--- config.mk ---
export PLATFORM = ihp-sg13g2
export DESIGN_NAME = rs_age_ordered
export DESIGN_NICKNAME = d
export VERILOG_FILES = /design/src/rtl/rs_age_ordered.sv
export SDC_FILE = /design/constraint.sdc
export NUM_CORES = 2
export LEC_CHECK = 0
export ABC_AREA = 1
export BUFFER_PORTS_ARGS = -buffer_cell sg13g2_buf_4
export CAP_MARGIN = 40
export CORE_ASPECT_RATIO = 0.8
export CORE_UTILIZATION = 25
export DETAILED_ROUTE_END_ITERATION = 12
export PLACE_DENSITY_LB_ADDON = 0.12
export SLEW_MARGIN = 20
export SYNTH_ARGS = -nofsm -noshare
export SYNTH_HDL_FRONTEND = slang
export SYNTH_SLANG_ARGS = --single-unit
--- constraint.sdc ---
create_clock -name clock -period 4.8 [get_ports clock]
set_input_delay 0.72 -clock clock [delete_from_list [all_inputs] [get_ports clock]]
set_output_delay 0.72 -clock clock [all_outputs]
set_load 0.1 [all_outputs]
--- src/rtl/rs_age_ordered.sv ---
// Age-ordered reservation station: multi-lane dispatch, CDB wakeup, oldest-first issue, branch squash.
// Optional feature macro RS_DISP_BYPASS_EN: dispatching entries capture same-cycle CDB tags.
module rs_age_ordered #(
  parameter int unsigned DEPTH     = 8,
  parameter int unsigned DISP_W    = 2,
  parameter int unsigned ISSUE_W   = 2,
  parameter int unsigned CDB_W     = 2,
  parameter int unsigned TAG_W     = 6,
  parameter int unsigned BMASK_W   = 4,
  parameter int unsigned PAYLOAD_W = 32
) (
  input  logic                          clock,
  input  logic                          reset,
  input  logic [$clog2(DISP_W+1)-1:0]   disp_num,
  input  logic [DISP_W*TAG_W-1:0]       disp_src1_tag,
  input  logic [DISP_W-1:0]             disp_src1_rdy,
  input  logic [DISP_W*TAG_W-1:0]       disp_src2_tag,
  input  logic [DISP_W-1:0]             disp_src2_rdy,
  input  logic [DISP_W*BMASK_W-1:0]     disp_bmask,
  input  logic [DISP_W*PAYLOAD_W-1:0]   disp_payload,
  output logic [$clog2(DISP_W+1)-1:0]   free_spots,
  output logic [$clog2(DEPTH+1)-1:0]    occupancy,
  input  logic [CDB_W-1:0]              cdb_valid,
  input  logic [CDB_W*TAG_W-1:0]        cdb_tag,
  output logic [ISSUE_W-1:0]            iss_valid,
  input  logic [ISSUE_W-1:0]            iss_ready,
  output logic [ISSUE_W*PAYLOAD_W-1:0]  iss_payload,
  output logic [ISSUE_W*BMASK_W-1:0]    iss_bmask,
  input  logic [BMASK_W-1:0]            br_resolve_mask,
  input  logic                          br_mispred
);

  localparam int unsigned DN_W = $clog2(DISP_W + 1);
  localparam int unsigned OC_W = $clog2(DEPTH + 1);

  logic [DEPTH-1:0]     valid_q, valid_d;
  logic [DEPTH-1:0]     src1_rdy_q, src1_rdy_d;
  logic [DEPTH-1:0]     src2_rdy_q, src2_rdy_d;
  logic [TAG_W-1:0]     src1_tag_q [DEPTH];
  logic [TAG_W-1:0]     src1_tag_d [DEPTH];
  logic [TAG_W-1:0]     src2_tag_q [DEPTH];
  logic [TAG_W-1:0]     src2_tag_d [DEPTH];
  logic [BMASK_W-1:0]   bmask_q    [DEPTH];
  logic [BMASK_W-1:0]   bmask_d    [DEPTH];
  logic [PAYLOAD_W-1:0] payload_q  [DEPTH];
  logic [PAYLOAD_W-1:0] payload_d  [DEPTH];
  // age_q[i][j] set means entry j is older than entry i
  logic [DEPTH-1:0]     age_q      [DEPTH];
  logic [DEPTH-1:0]     age_d      [DEPTH];

  logic [DEPTH-1:0]     killed_c, elig_c, issued_c;
  logic [OC_W-1:0]      rank_c [DEPTH];
  logic [OC_W-1:0]      occ_c, free_c;
  logic [DEPTH-1:0]     new_mask_c;
  logic [OC_W-1:0]      seen_c;

  function automatic logic cdb_hit(input logic [TAG_W-1:0]       tag,
                                   input logic [CDB_W-1:0]       vld,
                                   input logic [CDB_W*TAG_W-1:0] tags);
    cdb_hit = 1'b0;
    for (int unsigned c = 0; c < CDB_W; c++)
      if (vld[c] && (tags[c*TAG_W +: TAG_W] == tag)) cdb_hit = 1'b1;
  endfunction

  // Capacity from registered valid bits only
  always_comb begin
    occ_c      = OC_W'($countones(valid_q));
    free_c     = OC_W'(DEPTH) - occ_c;
    occupancy  = occ_c;
    free_spots = (free_c >= OC_W'(DISP_W)) ? DN_W'(DISP_W) : DN_W'(free_c);
  end

  // Eligibility and age rank: rank = number of older eligible entries
  always_comb begin
    for (int unsigned i = 0; i < DEPTH; i++) begin
      killed_c[i] = br_mispred && valid_q[i] && (|(bmask_q[i] & br_resolve_mask));
      elig_c[i]   = valid_q[i] && src1_rdy_q[i] && src2_rdy_q[i] && !killed_c[i];
    end
    for (int unsigned i = 0; i < DEPTH; i++)
      rank_c[i] = OC_W'($countones(elig_c & age_q[i]));
  end

  // Lane k carries the eligible entry of rank k
  always_comb begin
    iss_valid   = '0;
    iss_payload = '0;
    iss_bmask   = '0;
    issued_c    = '0;
    for (int unsigned k = 0; k < ISSUE_W; k++) begin
      for (int unsigned i = 0; i < DEPTH; i++) begin
        if (elig_c[i] && (rank_c[i] == OC_W'(k))) begin
          iss_valid[k]                          = 1'b1;
          iss_payload[k*PAYLOAD_W +: PAYLOAD_W] = payload_q[i];
          iss_bmask[k*BMASK_W +: BMASK_W]       = bmask_q[i] & ~br_resolve_mask;
          if (iss_ready[k]) issued_c[i] = 1'b1;
        end
      end
    end
  end

  always_comb begin
    valid_d    = valid_q;
    src1_rdy_d = src1_rdy_q;
    src2_rdy_d = src2_rdy_q;
    src1_tag_d = src1_tag_q;
    src2_tag_d = src2_tag_q;
    bmask_d    = bmask_q;
    payload_d  = payload_q;
    age_d      = age_q;
    new_mask_c = '0;
    seen_c     = '0;

    for (int unsigned i = 0; i < DEPTH; i++) begin
      bmask_d[i] = bmask_q[i] & ~br_resolve_mask;
      if (cdb_hit(src1_tag_q[i], cdb_valid, cdb_tag)) src1_rdy_d[i] = 1'b1;
      if (cdb_hit(src2_tag_q[i], cdb_valid, cdb_tag)) src2_rdy_d[i] = 1'b1;
      if (killed_c[i] || issued_c[i]) valid_d[i] = 1'b0;
    end

    // Lane k fills the k-th registered-free slot; squashed lanes still consume their slot index
    for (int unsigned i = 0; i < DEPTH; i++) begin
      if (!valid_q[i]) begin
        for (int unsigned k = 0; k < DISP_W; k++) begin
          if ((seen_c == OC_W'(k)) && (DN_W'(k) < disp_num) &&
              !(br_mispred && (|(disp_bmask[k*BMASK_W +: BMASK_W] & br_resolve_mask)))) begin
            valid_d[i]    = 1'b1;
            src1_tag_d[i] = disp_src1_tag[k*TAG_W +: TAG_W];
            src2_tag_d[i] = disp_src2_tag[k*TAG_W +: TAG_W];
`ifdef RS_DISP_BYPASS_EN
            src1_rdy_d[i] = disp_src1_rdy[k] | cdb_hit(disp_src1_tag[k*TAG_W +: TAG_W], cdb_valid, cdb_tag);
            src2_rdy_d[i] = disp_src2_rdy[k] | cdb_hit(disp_src2_tag[k*TAG_W +: TAG_W], cdb_valid, cdb_tag);
`else
            src1_rdy_d[i] = disp_src1_rdy[k];
            src2_rdy_d[i] = disp_src2_rdy[k];
`endif
            bmask_d[i]    = disp_bmask[k*BMASK_W +: BMASK_W] & ~br_resolve_mask;
            payload_d[i]  = disp_payload[k*PAYLOAD_W +: PAYLOAD_W];
            for (int unsigned r = 0; r < DEPTH; r++) age_d[r][i] = 1'b0;
            age_d[i]      = valid_q | new_mask_c;
            new_mask_c[i] = 1'b1;
          end
        end
        seen_c = seen_c + OC_W'(1);
      end
    end
  end

  always_ff @(posedge clock) begin
    if (reset) begin
      valid_q    <= '0;
      src1_rdy_q <= '0;
      src2_rdy_q <= '0;
      for (int unsigned i = 0; i < DEPTH; i++) begin
        src1_tag_q[i] <= '0;
        src2_tag_q[i] <= '0;
        bmask_q[i]    <= '0;
        payload_q[i]  <= '0;
        age_q[i]      <= '0;
      end
    end else begin
      valid_q    <= valid_d;
      src1_rdy_q <= src1_rdy_d;
      src2_rdy_q <= src2_rdy_d;
      src1_tag_q <= src1_tag_d;
      src2_tag_q <= src2_tag_d;
      bmask_q    <= bmask_d;
      payload_q  <= payload_d;
      age_q      <= age_d;
    end
  end

  disp_overflow_a: assert property (@(posedge clock) disable iff (reset) disp_num <= free_spots);

endmodule

--- ihp-sg13g2_excerpts/config.mk ---
# Excerpt of ihp-sg13g2/config.mk
# A value set with ?= is a default, which the design's own settings replace.
export DONT_USE_CELLS += \
sg13g2_lgcp_1 \
sg13g2_sighold \
sg13g2_slgcp_1 \
sg13g2_dfrbp_2
export IO_PLACER_V ?= Metal2
export IO_PLACER_H ?= Metal3
export CORE_MARGIN ?= 17.5
export PLACE_DENSITY ?= 0.65
export MIN_ROUTING_LAYER    ?= Metal2
export MAX_ROUTING_LAYER    ?= Metal5
--- ihp-sg13g2_excerpts/tech.lef ---
# Excerpt of ihp-sg13g2/lef/sg13g2_tech.lef
LAYER Metal1
  TYPE ROUTING ;
  DIRECTION HORIZONTAL ;
  PITCH 0.42 ;
  WIDTH 0.16 ;
END Metal1
LAYER Metal2
  TYPE ROUTING ;
  DIRECTION VERTICAL ;
  PITCH 0.48 ;
  WIDTH 0.20 ;
END Metal2
LAYER Metal3
  TYPE ROUTING ;
  DIRECTION HORIZONTAL ;
  PITCH 0.42 ;
  WIDTH 0.20 ;
END Metal3
LAYER Metal4
  TYPE ROUTING ;
  DIRECTION VERTICAL ;
  PITCH 0.48 ;
  WIDTH 0.20 ;
END Metal4
LAYER Metal5
  TYPE ROUTING ;
  DIRECTION HORIZONTAL ;
  PITCH 0.42 ;
  WIDTH 0.20 ;
END Metal5
# Excerpt of ihp-sg13g2/lef/sg13g2_stdcell.lef
SITE CoreSite
  CLASS CORE ;
  SIZE 0.48 BY 3.78 ;
END CoreSite
--- ihp-sg13g2_excerpts/setRC.tcl ---
# Excerpt of ihp-sg13g2/setRC.tcl
# Resistance in kohm and capacitance in pF, per um of wire. Final timing uses extracted values instead.
set_layer_rc -layer Metal2 -resistance 2.53519E-03 -capacitance 1.69121E-04
set_layer_rc -layer Metal3 -resistance 1.54329E-03 -capacitance 1.82832E-04
set_layer_rc -layer Metal4 -resistance 6.31424E-04 -capacitance 1.66454E-04
set_layer_rc -layer Metal5 -resistance 6.84051E-04 -capacitance 8.57431E-05
set_wire_rc -signal -resistance 2.07259E-03 -capacitance 1.73072E-04
set_wire_rc -clock -resistance 2.48603E-03 -capacitance 1.44812E-04
--- ihp-sg13g2_excerpts/cells.lib ---
/* Excerpt of the cell library that the flow read, with its values unchanged. It holds, for a
   selection of cell families, the type with the most instances after synthesis. It also covers part
   of the worst setup path after synthesis. Delay tables are given for some arcs of that path, cut
   to the rows and columns near its slews and loads. Of an arc's conditions, only those that set its
   delay on the path are kept. Other cells, attributes and tables are omitted. */
/* ihp-sg13g2/lib/sg13g2_stdcell_typ_1p20V_25C.lib */
library (sg13g2_stdcell_typ_1p20V_25C) {
  delay_model : table_lookup;
  capacitive_load_unit (1,pf);
  leakage_power_unit : "1pW";
  time_unit : "1ns";
  voltage_unit : "1V";
  nom_temperature : 25;
  nom_voltage : 1.2;
  operating_conditions (sg13g2_stdcell_typ_1p20V_25C) {
    process : 1;
    temperature : 25;
    voltage : 1.2;
  }
  lu_table_template (TIMING_DELAY_7x7ds1) {
    variable_1 : input_net_transition;
    variable_2 : total_output_net_capacitance;
  }
  cell (sg13g2_a21oi_1) {
    area : 9.072;
    cell_leakage_power : 114.477;
    pin (Y) {
      direction : "output";
      function : "!((A1*A2)+B1)";
    }
    pin (A1) {
      direction : "input";
      capacitance : 0.00301392;
    }
    pin (A2) {
      direction : "input";
      capacitance : 0.00304949;
    }
    pin (B1) {
      direction : "input";
      capacitance : 0.00287829;
    }
  }
  cell (sg13g2_buf_8) {
    area : 23.5872;
    pin (X) {
      direction : "output";
      function : "A";
      timing () {
        related_pin : "A";
        timing_sense : positive_unate;
        timing_type : combinational;
        cell_fall (TIMING_DELAY_7x7ds1) {
          index_1 ("0.0186, 0.0966");
          index_2 ("0.001, 0.1872");
          values ( \
            "0.0630408, 0.128584", \
            "0.100198, 0.166951" \
          );
        }
      }
    }
    pin (A) {
      direction : "input";
      capacitance : 0.00856578;
    }
  }
  cell (sg13g2_dfrbpq_1) {
    area : 48.9888;
    cell_leakage_power : 510.516;
    pin (Q) {
      direction : "output";
      function : "IQ";
    }
    pin (CLK) {
      direction : "input";
      capacitance : 0.00276968;
    }
    pin (D) {
      direction : "input";
      capacitance : 0.00141962;
    }
    pin (RESET_B) {
      direction : "input";
      capacitance : 0.00508666;
    }
    ff (IQ,IQN) {
      clear : "RESET_B'";
      clocked_on : "CLK";
      next_state : "D";
    }
  }
  cell (sg13g2_nand2_1) {
    area : 7.2576;
    cell_leakage_power : 81.2456;
    pin (Y) {
      direction : "output";
      function : "!(A*B)";
    }
    pin (A) {
      direction : "input";
      capacitance : 0.00288593;
    }
    pin (B) {
      direction : "input";
      capacitance : 0.00297812;
    }
  }
  cell (sg13g2_nand2_2) {
    area : 10.8864;
    pin (Y) {
      direction : "output";
      function : "!(A*B)";
      timing () {
        related_pin : "A";
        timing_sense : negative_unate;
        timing_type : combinational;
        cell_rise (TIMING_DELAY_7x7ds1) {
          index_1 ("0.0186, 0.0966");
          index_2 ("0.001, 0.0468");
          values ( \
            "0.0204448, 0.0866931", \
            "0.0389719, 0.129352" \
          );
        }
      }
    }
    pin (A) {
      direction : "input";
      capacitance : 0.00559162;
    }
    pin (B) {
      direction : "input";
      capacitance : 0.00571313;
    }
  }
  cell (sg13g2_nor2_1) {
    area : 7.2576;
    cell_leakage_power : 82.9235;
    pin (Y) {
      direction : "output";
      function : "!(A+B)";
    }
    pin (A) {
      direction : "input";
      capacitance : 0.00304068;
    }
    pin (B) {
      direction : "input";
      capacitance : 0.00291906;
    }
  }
  cell (sg13g2_nor3_2) {
    area : 16.3296;
    pin (Y) {
      direction : "output";
      function : "!(A+B+C)";
      timing () {
        related_pin : "C";
        timing_sense : negative_unate;
        timing_type : combinational;
        cell_rise (TIMING_DELAY_7x7ds1) {
          index_1 ("0.0186, 0.0966, 0.174");
          index_2 ("0.001, 0.0468");
          values ( \
            "0.0462979, 0.253526", \
            "0.0695274, 0.282839", \
            "0.0837911, 0.313448" \
          );
        }
      }
    }
    pin (A) {
      direction : "input";
      capacitance : 0.00575969;
    }
    pin (B) {
      direction : "input";
      capacitance : 0.0057518;
    }
    pin (C) {
      direction : "input";
      capacitance : 0.00557185;
    }
  }
  cell (sg13g2_o21ai_1) {
    area : 9.072;
    cell_leakage_power : 126.64;
    pin (Y) {
      direction : "output";
      function : "!((A1+A2)*B1)";
    }
    pin (A1) {
      direction : "input";
      capacitance : 0.00337155;
    }
    pin (A2) {
      direction : "input";
      capacitance : 0.0033406;
    }
    pin (B1) {
      direction : "input";
      capacitance : 0.00320963;
    }
  }
  cell (sg13g2_xor2_1) {
    area : 14.5152;
    pin (X) {
      direction : "output";
      function : "(A^B)";
      timing () {
        related_pin : "B";
        timing_sense : positive_unate;
        timing_type : combinational;
        when : "!A";
        cell_rise (TIMING_DELAY_7x7ds1) {
          index_1 ("0.0966, 0.174, 0.3294");
          index_2 ("0.001, 0.0234, 0.039");
          values ( \
            "0.106176, 0.236836, 0.326459", \
            "0.127468, 0.258204, 0.347816", \
            "0.158904, 0.289961, 0.379787" \
          );
        }
      }
    }
    pin (A) {
      direction : "input";
      capacitance : 0.00574527;
    }
    pin (B) {
      direction : "input";
      capacitance : 0.00513561;
    }
  }
}
# Cells and area after synthesis, for the excerpt's cell types
[synth_cells_by_type]
columns = ["cell_type", "count", "area_um2"]
rows = [
  ["a21oi_1", 919, 8337.2],
  ["o21ai_1", 695, 6305.0],
  ["nand2_1", 559, 4057.0],
  ["dfrbpq_1", 471, 23073.7],
  ["nor2_1", 445, 3229.6],
  ["nand2_2", 67, 729.4],
  ["xor2_1", 52, 754.8],
  ["buf_8", 47, 1108.6],
  ["nor3_2", 4, 65.3],
  ["other types (28)", 1596, 14283.4],
  ["all cells", 4855, 61944.1],
]

# Cell delays on the worst setup path before layout
# No wires, ideal clock.
[synth_path_start]
path_kind = "input -> output"
port_arrival_ns = 0.7200
[synth_arcs]
columns = ["cell_type", "arc", "edge_in_out", "input_slew_ns", "fanout", "output_load_pF", "cell_delay_ns"]
rows = [
  ["buf_16", "A -> X", "fall -> fall", 0.0000, 3, 0.0417, 0.0615],
  ["buf_16", "A -> X", "fall -> fall", 0.0231, 10, 0.0343, 0.0712],
  ["nand2_2", "A -> Y", "fall -> rise", 0.0226, 1, 0.0057, 0.0283],
  ["nand2_2", "A -> Y", "rise -> fall", 0.0278, 1, 0.0058, 0.0411],
  ["nor2_2", "A -> Y", "fall -> rise", 0.0318, 1, 0.0058, 0.0580],
  ["nor2b_2", "A -> Y", "rise -> fall", 0.0444, 3, 0.0163, 0.0481],
  ["nor3_2", "C -> Y", "fall -> rise", 0.0432, 1, 0.0039, 0.0667],
  ["buf_4", "A -> X", "rise -> rise", 0.0680, 7, 0.0317, 0.1226],
  ["nand2_2", "A -> Y", "rise -> fall", 0.0499, 2, 0.0088, 0.0548],
  ["xor2_1", "A -> X", "fall -> rise", 0.0439, 2, 0.0081, 0.1103],
  ["xnor2_1", "B -> Y", "rise -> rise", 0.0958, 2, 0.0081, 0.1218],
  ["xor2_1", "B -> X", "rise -> rise", 0.1063, 2, 0.0081, 0.1505],
  ["xor2_1", "B -> X", "rise -> rise", 0.0988, 2, 0.0081, 0.1485],
  ["xor2_1", "B -> X", "rise -> rise", 0.0989, 2, 0.0082, 0.1488],
  ["xnor2_1", "B -> Y", "rise -> fall", 0.0993, 2, 0.0079, 0.1010],
  ["nand3_1", "C -> Y", "fall -> rise", 0.0712, 1, 0.0039, 0.0612],
  ["buf_4", "A -> X", "rise -> rise", 0.0456, 6, 0.0253, 0.1052],
  ["nand2_2", "B -> Y", "rise -> fall", 0.0431, 1, 0.0084, 0.0578],
  ["buf_8", "A -> X", "fall -> fall", 0.0396, 8, 0.0304, 0.0835],
  ["inv_4", "A -> Y", "fall -> rise", 0.0276, 1, 0.0087, 0.0243],
  ["buf_8", "A -> X", "rise -> rise", 0.0183, 10, 0.0384, 0.0704],
  ["buf_8", "A -> X", "rise -> rise", 0.0324, 10, 0.0328, 0.0750],
  ["nand4_1", "D -> Y", "rise -> fall", 0.0303, 1, 0.1000, 0.8661],
]
[synth_capture]
t_arrival_ns = 3.3966
t_required_ns = 4.0800
path_slack_ns = 0.6834

==> impl_results.html <==
<table>
<tr><th>Metric</th><th>Value</th></tr>
<tr><th colspan="2">Final layout</th></tr>
<tr><td>Post-synthesis to final-layout area growth</td><td>14.3%</td></tr>
<tr><td>Final instance count without filler cells</td><td>about 5600</td></tr>
<tr><td>Number of inserted diodes</td><td>0</td></tr>
<tr><td>Area of combinational cells with multiple inputs</td><td>slightly above 30000 um^2</td></tr>
<tr><td>Share of post-route cells with drive strength above 1</td><td>9.68%</td></tr>
<tr><td>Post-layout nets</td><td>roughly 5700</td></tr>
<tr><td>Design Area, Final</td><td>70800 um^2</td></tr>
<tr><td>Number of fill cells</td><td>around 17000</td></tr>
<tr><td>FF+latch area</td><td>~23000 um^2</td></tr>
<tr><th colspan="2">Detailed routing</th></tr>
<tr><td>Drt via density</td><td>approximately 6.1</td></tr>
<tr><td>Routed length on Metal4</td><td>between 3000 and 4000 um</td></tr>
<tr><td>Routed length on Metal3</td><td>between 100000 and 150000 um</td></tr>
<tr><td>Total length of routed wires</td><td>217000 um</td></tr>
<tr><td>Residual antenna-violating net count after detailed routing</td><td>0</td></tr>
<tr><td>Wire length on Metal2</td><td>93800 um</td></tr>
<tr><td>Number of iterations in the first detailed-routing pass</td><td>6</td></tr>
<tr><td>Vias post-DR</td><td>approximately 34000</td></tr>
<tr><td>Final routed wire length divided by cell count</td><td>around 39 um</td></tr>
<tr><td>Number of DRC violations after detailed-routing iteration 0</td><td>approximately 1800</td></tr>
<tr><td>Post-route DRC violation count</td><td>0</td></tr>
<tr><th colspan="2">Power</th></tr>
<tr><td>Leak</td><td>11200 nW</td></tr>
<tr><td>Pwr dens</td><td>156 nW/um^2</td></tr>
<tr><td>Total power</td><td>roughly 0.011 W</td></tr>
<tr><td>Maximum ir drop on the vdd rail</td><td>between 0.003 and 0.004 V</td></tr>
<tr><th colspan="2">Timing</th></tr>
<tr><td>Setup violation total in the final timing report</td><td>0</td></tr>
<tr><td>Worst clock skew</td><td>about 20 ps</td></tr>
<tr><td>Slew headroom</td><td>roughly 66%</td></tr>
<tr><td>Slew Viols, Final</td><td>0</td></tr>
<tr><td>RSZ-0062 raised after global routing</td><td>no</td></tr>
<tr><td>Clock period minus final worst setup slack</td><td>approximately 4500 ps</td></tr>
<tr><td>Pins over their fanout limit</td><td>1</td></tr>
<tr><td>Worst slew pin tran</td><td>around 840 ps</td></tr>
<tr><td>Final worst path period share</td><td>about 95%</td></tr>
<tr><td>Maximum clock frequency</td><td>between 0.2 and 0.25 GHz</td></tr>
<tr><td>Final Hold Fails</td><td>0</td></tr>
<tr><th colspan="2">Outcome</th></tr>
<tr><td>Violated checks</td><td>fanout limit</td></tr>
<tr><td>Status</td><td>finished, violations left</td></tr>
<tr><th colspan="2">Global routing</th></tr>
<tr><td>Total congestion overflow after global routing</td><td>0</td></tr>
<tr><td>GRT Overall Usage</td><td>9.71%</td></tr>
<tr><td>Antenna violations before repair</td><td>0</td></tr>
<tr><td>Via count of the first global-routing pass</td><td>~35000</td></tr>
<tr><td>Maximum number of pins on one net before global-route repair</td><td>17</td></tr>
<tr><td>Wire length of the first global-routing pass</td><td>303000 um</td></tr>
<tr><th colspan="2">Worst setup path</th></tr>
<tr><td>Critical Path End Type</td><td>output pin</td></tr>
<tr><td>Slowest library cell on the worst path</td><td>xor2_1</td></tr>
<tr><td>Delay contributed by the slowest stage of the critical path</td><td>roughly 240 ps</td></tr>
<tr><td>Crit path kind</td><td>in -&gt; out</td></tr>
<tr><td>CP Launch Type</td><td>input port</td></tr>
<tr><td>Critical path launch point</td><td>br_resolve_mask[3]</td></tr>
<tr><td>Arrival time worst endpoint</td><td>3820 ps</td></tr>
<tr><td>Required time of the critical path</td><td>~4000 ps</td></tr>
<tr><td>Max Fanout on Critical Path</td><td>8</td></tr>
<tr><td>Worst R2R Start</td><td>valid_q[1]</td></tr>
<tr><th colspan="2">Yosys</th></tr>
<tr><td>Mapped Cells</td><td>roughly 4900</td></tr>
<tr><td>Most numerous cell in the Yosys netlist</td><td>a21oi_1</td></tr>
<tr><td>Number of synthesized register bits</td><td>between 400 and 500</td></tr>
<tr><td>Post-synthesis cell area</td><td>roughly 62000 um^2</td></tr>
<tr><td>Syn Area/Cell</td><td>12.8 um^2</td></tr>
<tr><td>Top cells by count, synth</td><td>919 x a21oi_1, 695 x o21ai_1, 559 x nand2_1</td></tr>
<tr><td>Top cell type by total area after synthesis</td><td>dfrbpq_1</td></tr>
<tr><td>Register area share after synthesis</td><td>approximately 37%</td></tr>
<tr><td>Cells taking the most area after synthesis</td><td>dfrbpq_1 37%, a21oi_1 13%, o21ai_1 10%, nand2_1 6.5%, nor2_1 5.2%</td></tr>
<tr><td>Most used flip-flop cell after synthesis</td><td>dfrbpq_1</td></tr>
<tr><td>Area share of the largest cell type after synthesis</td><td>37.2%</td></tr>
<tr><td>Warnings from Yosys</td><td>1</td></tr>
<tr><td>Library cells used by synthesis</td><td>37</td></tr>
<tr><th colspan="2">Placed design</th></tr>
<tr><td>Area of placed instances</td><td>66900 um^2</td></tr>
<tr><td>Final GP Congestion</td><td>roughly 0.5</td></tr>
<tr><td>Post-detail-place hpwl</td><td>between 150000 and 200000 um</td></tr>
<tr><td>Port Buffers</td><td>204</td></tr>
<tr><td>Placed Cells</td><td>about 5500</td></tr>
<tr><th colspan="2">Floorplanning</th></tr>
<tr><td>Placeable Area</td><td>approximately 250000 um^2</td></tr>
<tr><td>Die outline area</td><td>approximately 280000 um^2</td></tr>
<tr><td>TAP cells</td><td>0</td></tr>
<tr><td>Top-level port count</td><td>between 200 and 250</td></tr>
<tr><td>Starting density of the core</td><td>around a quarter</td></tr>
<tr><td>Die X</td><td>slightly below 600 um</td></tr>
<tr><td>Die span in y</td><td>between 400 and 500 um</td></tr>
<tr><td>Row count</td><td>about 120</td></tr>
<tr><th colspan="2">CTS</th></tr>
<tr><td>Clock buffers created by TritonCTS</td><td>76</td></tr>
<tr><td>CTS tree</td><td>done</td></tr>
<tr><td>Buffers from clock root to sink, at most</td><td>3</td></tr>
<tr><td>Clk Tree Root Cell</td><td>buf_16</td></tr>
<tr><td>Clock transition time at the flip-flop clock pins of the worst setup and hold paths</td><td>around 30 ps</td></tr>
<tr><td>Deepest level of the CTS H-tree</td><td>4</td></tr>
<tr><td>Insertion delay of the later-clocked pin in the worst-skew pair</td><td>~360 ps</td></tr>
<tr><td># clock sinks</td><td>about 470</td></tr>
<tr><th colspan="2">Min path</th></tr>
<tr><td>Launch instance of the worst min-delay path</td><td>age_q[42]</td></tr>
<tr><td>Hold Crit Class</td><td>reg -&gt; reg</td></tr>
<tr><th colspan="2">Run</th></tr>
<tr><td>Maximum capacitance violations</td><td>0</td></tr>
</table>
## logic make-up (layout without fill, tap and decap cells)
kind of cell,Yosys count,in the layout,synth area share [%]
AND/OR/NAND/NOR,1485,1485,19.4
AO/OA/AOI/OAI,1826,1826,27.8
other,1,471,0.0117
buffers and inverters,968,1260,13.1
flip-flops,471,471,37.2
XOR/XNOR,104,104,2.44
## metrics by stage
step	TNS (ps)	hold WS [ps]	setup slack, ps	util, %
5_1_grt	0	294	6.58	28.8
3_5_place_dp	-2580	277	-204	27.2
2_1_floorplan	0	254	683	-
4_1_cts	0	285	107	28.7
3_3_place_gp	-683	267	-114	27.2
6_report	0	282	259	28.8
## path summary, 6_finish.rpt
| check | cells after the start | to | slack, ps |
|---|---|---|---|
| setup / recovery | 27 | iss_payload[46] | 260 |
| hold / removal | 2 | age_q[42] | 280 |
| setup reg to reg | 15 | src2_tag_q[14] | 1400 |
| hold reg to reg | 2 | age_q[42] | 280 |
## critical path: cells and delay by family
kind,cells,cell delay (ps)
AND/OR/NAND/NOR,15,1300
buffers and inverters,6,900
XOR/XNOR,3,590
AO/OA/AOI/OAI,3,290
## cells in the final DEF, fill, tap and decap left out, types with 3 or more instances in the layout
| cell | n |
|---|---|
| nor3_2 | 4 |
| nor2_1 | 443 |
| nand4_1 | 43 |
| inv_8 | 3 |
| a21oi_2 | 26 |
| buf_4 | 216 |
| inv_1 | 372 |
| and2_1 | 20 |
| inv_4 | 17 |
| a21oi_1 | 918 |
| nor4_1 | 15 |
| nor3_1 | 55 |
| buf_2 | 69 |
| and3_1 | 5 |
| buf_8 | 12 |
| nand3_1 | 133 |
| nand2b_1 | 73 |
| a22oi_1 | 132 |
| nand2b_2 | 4 |
| xnor2_1 | 52 |
| buf_1 | 478 |
| nand2_2 | 68 |
| nor2b_2 | 14 |
| dfrbpq_1 | 471 |
| nor2b_1 | 30 |
| inv_2 | 12 |
| a221oi_1 | 49 |
| xor2_1 | 52 |
| a21o_1 | 6 |
| o21ai_1 | 695 |
| buf_16 | 81 |
| tiehi | 471 |
| nor2_2 | 17 |
| nand2_1 | 558 |
## repair_timing
item,in CTS,in global routing
pin swaps,0,3
hold buffers,0,0
endpoints found under the setup margin,27,71
resized for setup,1,20
setup buffers,0,12
## cell type report
cell class / count / area share (%)
Clock buffer: 81 / 5.19
Clock inverter: 1 / 0.00769
Inverter: 403 / 3.31
Multi-Input combinational cell: 3415 / 43.5
Sequential cell: 471 / 32.6
Tie cell: 471 / 4.83
Timing Repair Buffer: 775 / 10.6
## sequential cells by signal (all words and copies together), names as in the netlist
register,flops
payload_q,256
age_q,63
src1_tag_q,48
src2_tag_q,48
bmask_q,32
src1_rdy_q,8
src2_rdy_q,8
valid_q,8
## metal layers
| metal | vias up | GRT usage, % | part of all wire (%) |
|---|---|---|---|
| Metal1 | 17625 | - | - |
| Metal3 | 624 | 19.4 | 55 |
| Metal5 | - | 0.0165 | 0.14 |
| Metal2 | 16055 | 19.2 | 43 |
| Metal4 | 24 | 0.0189 | 1.8 |
## power breakdown
group	switching [W]	total [W]	internal [W]
Clock	0.00141	0.00387	0.00245
Sequential	0.000179	0.00590	0.00572
Combinational	0.000914	0.00131	0.000397
Total	0.00250	0.0111	0.00857
(Power assumes the default switching activity.)
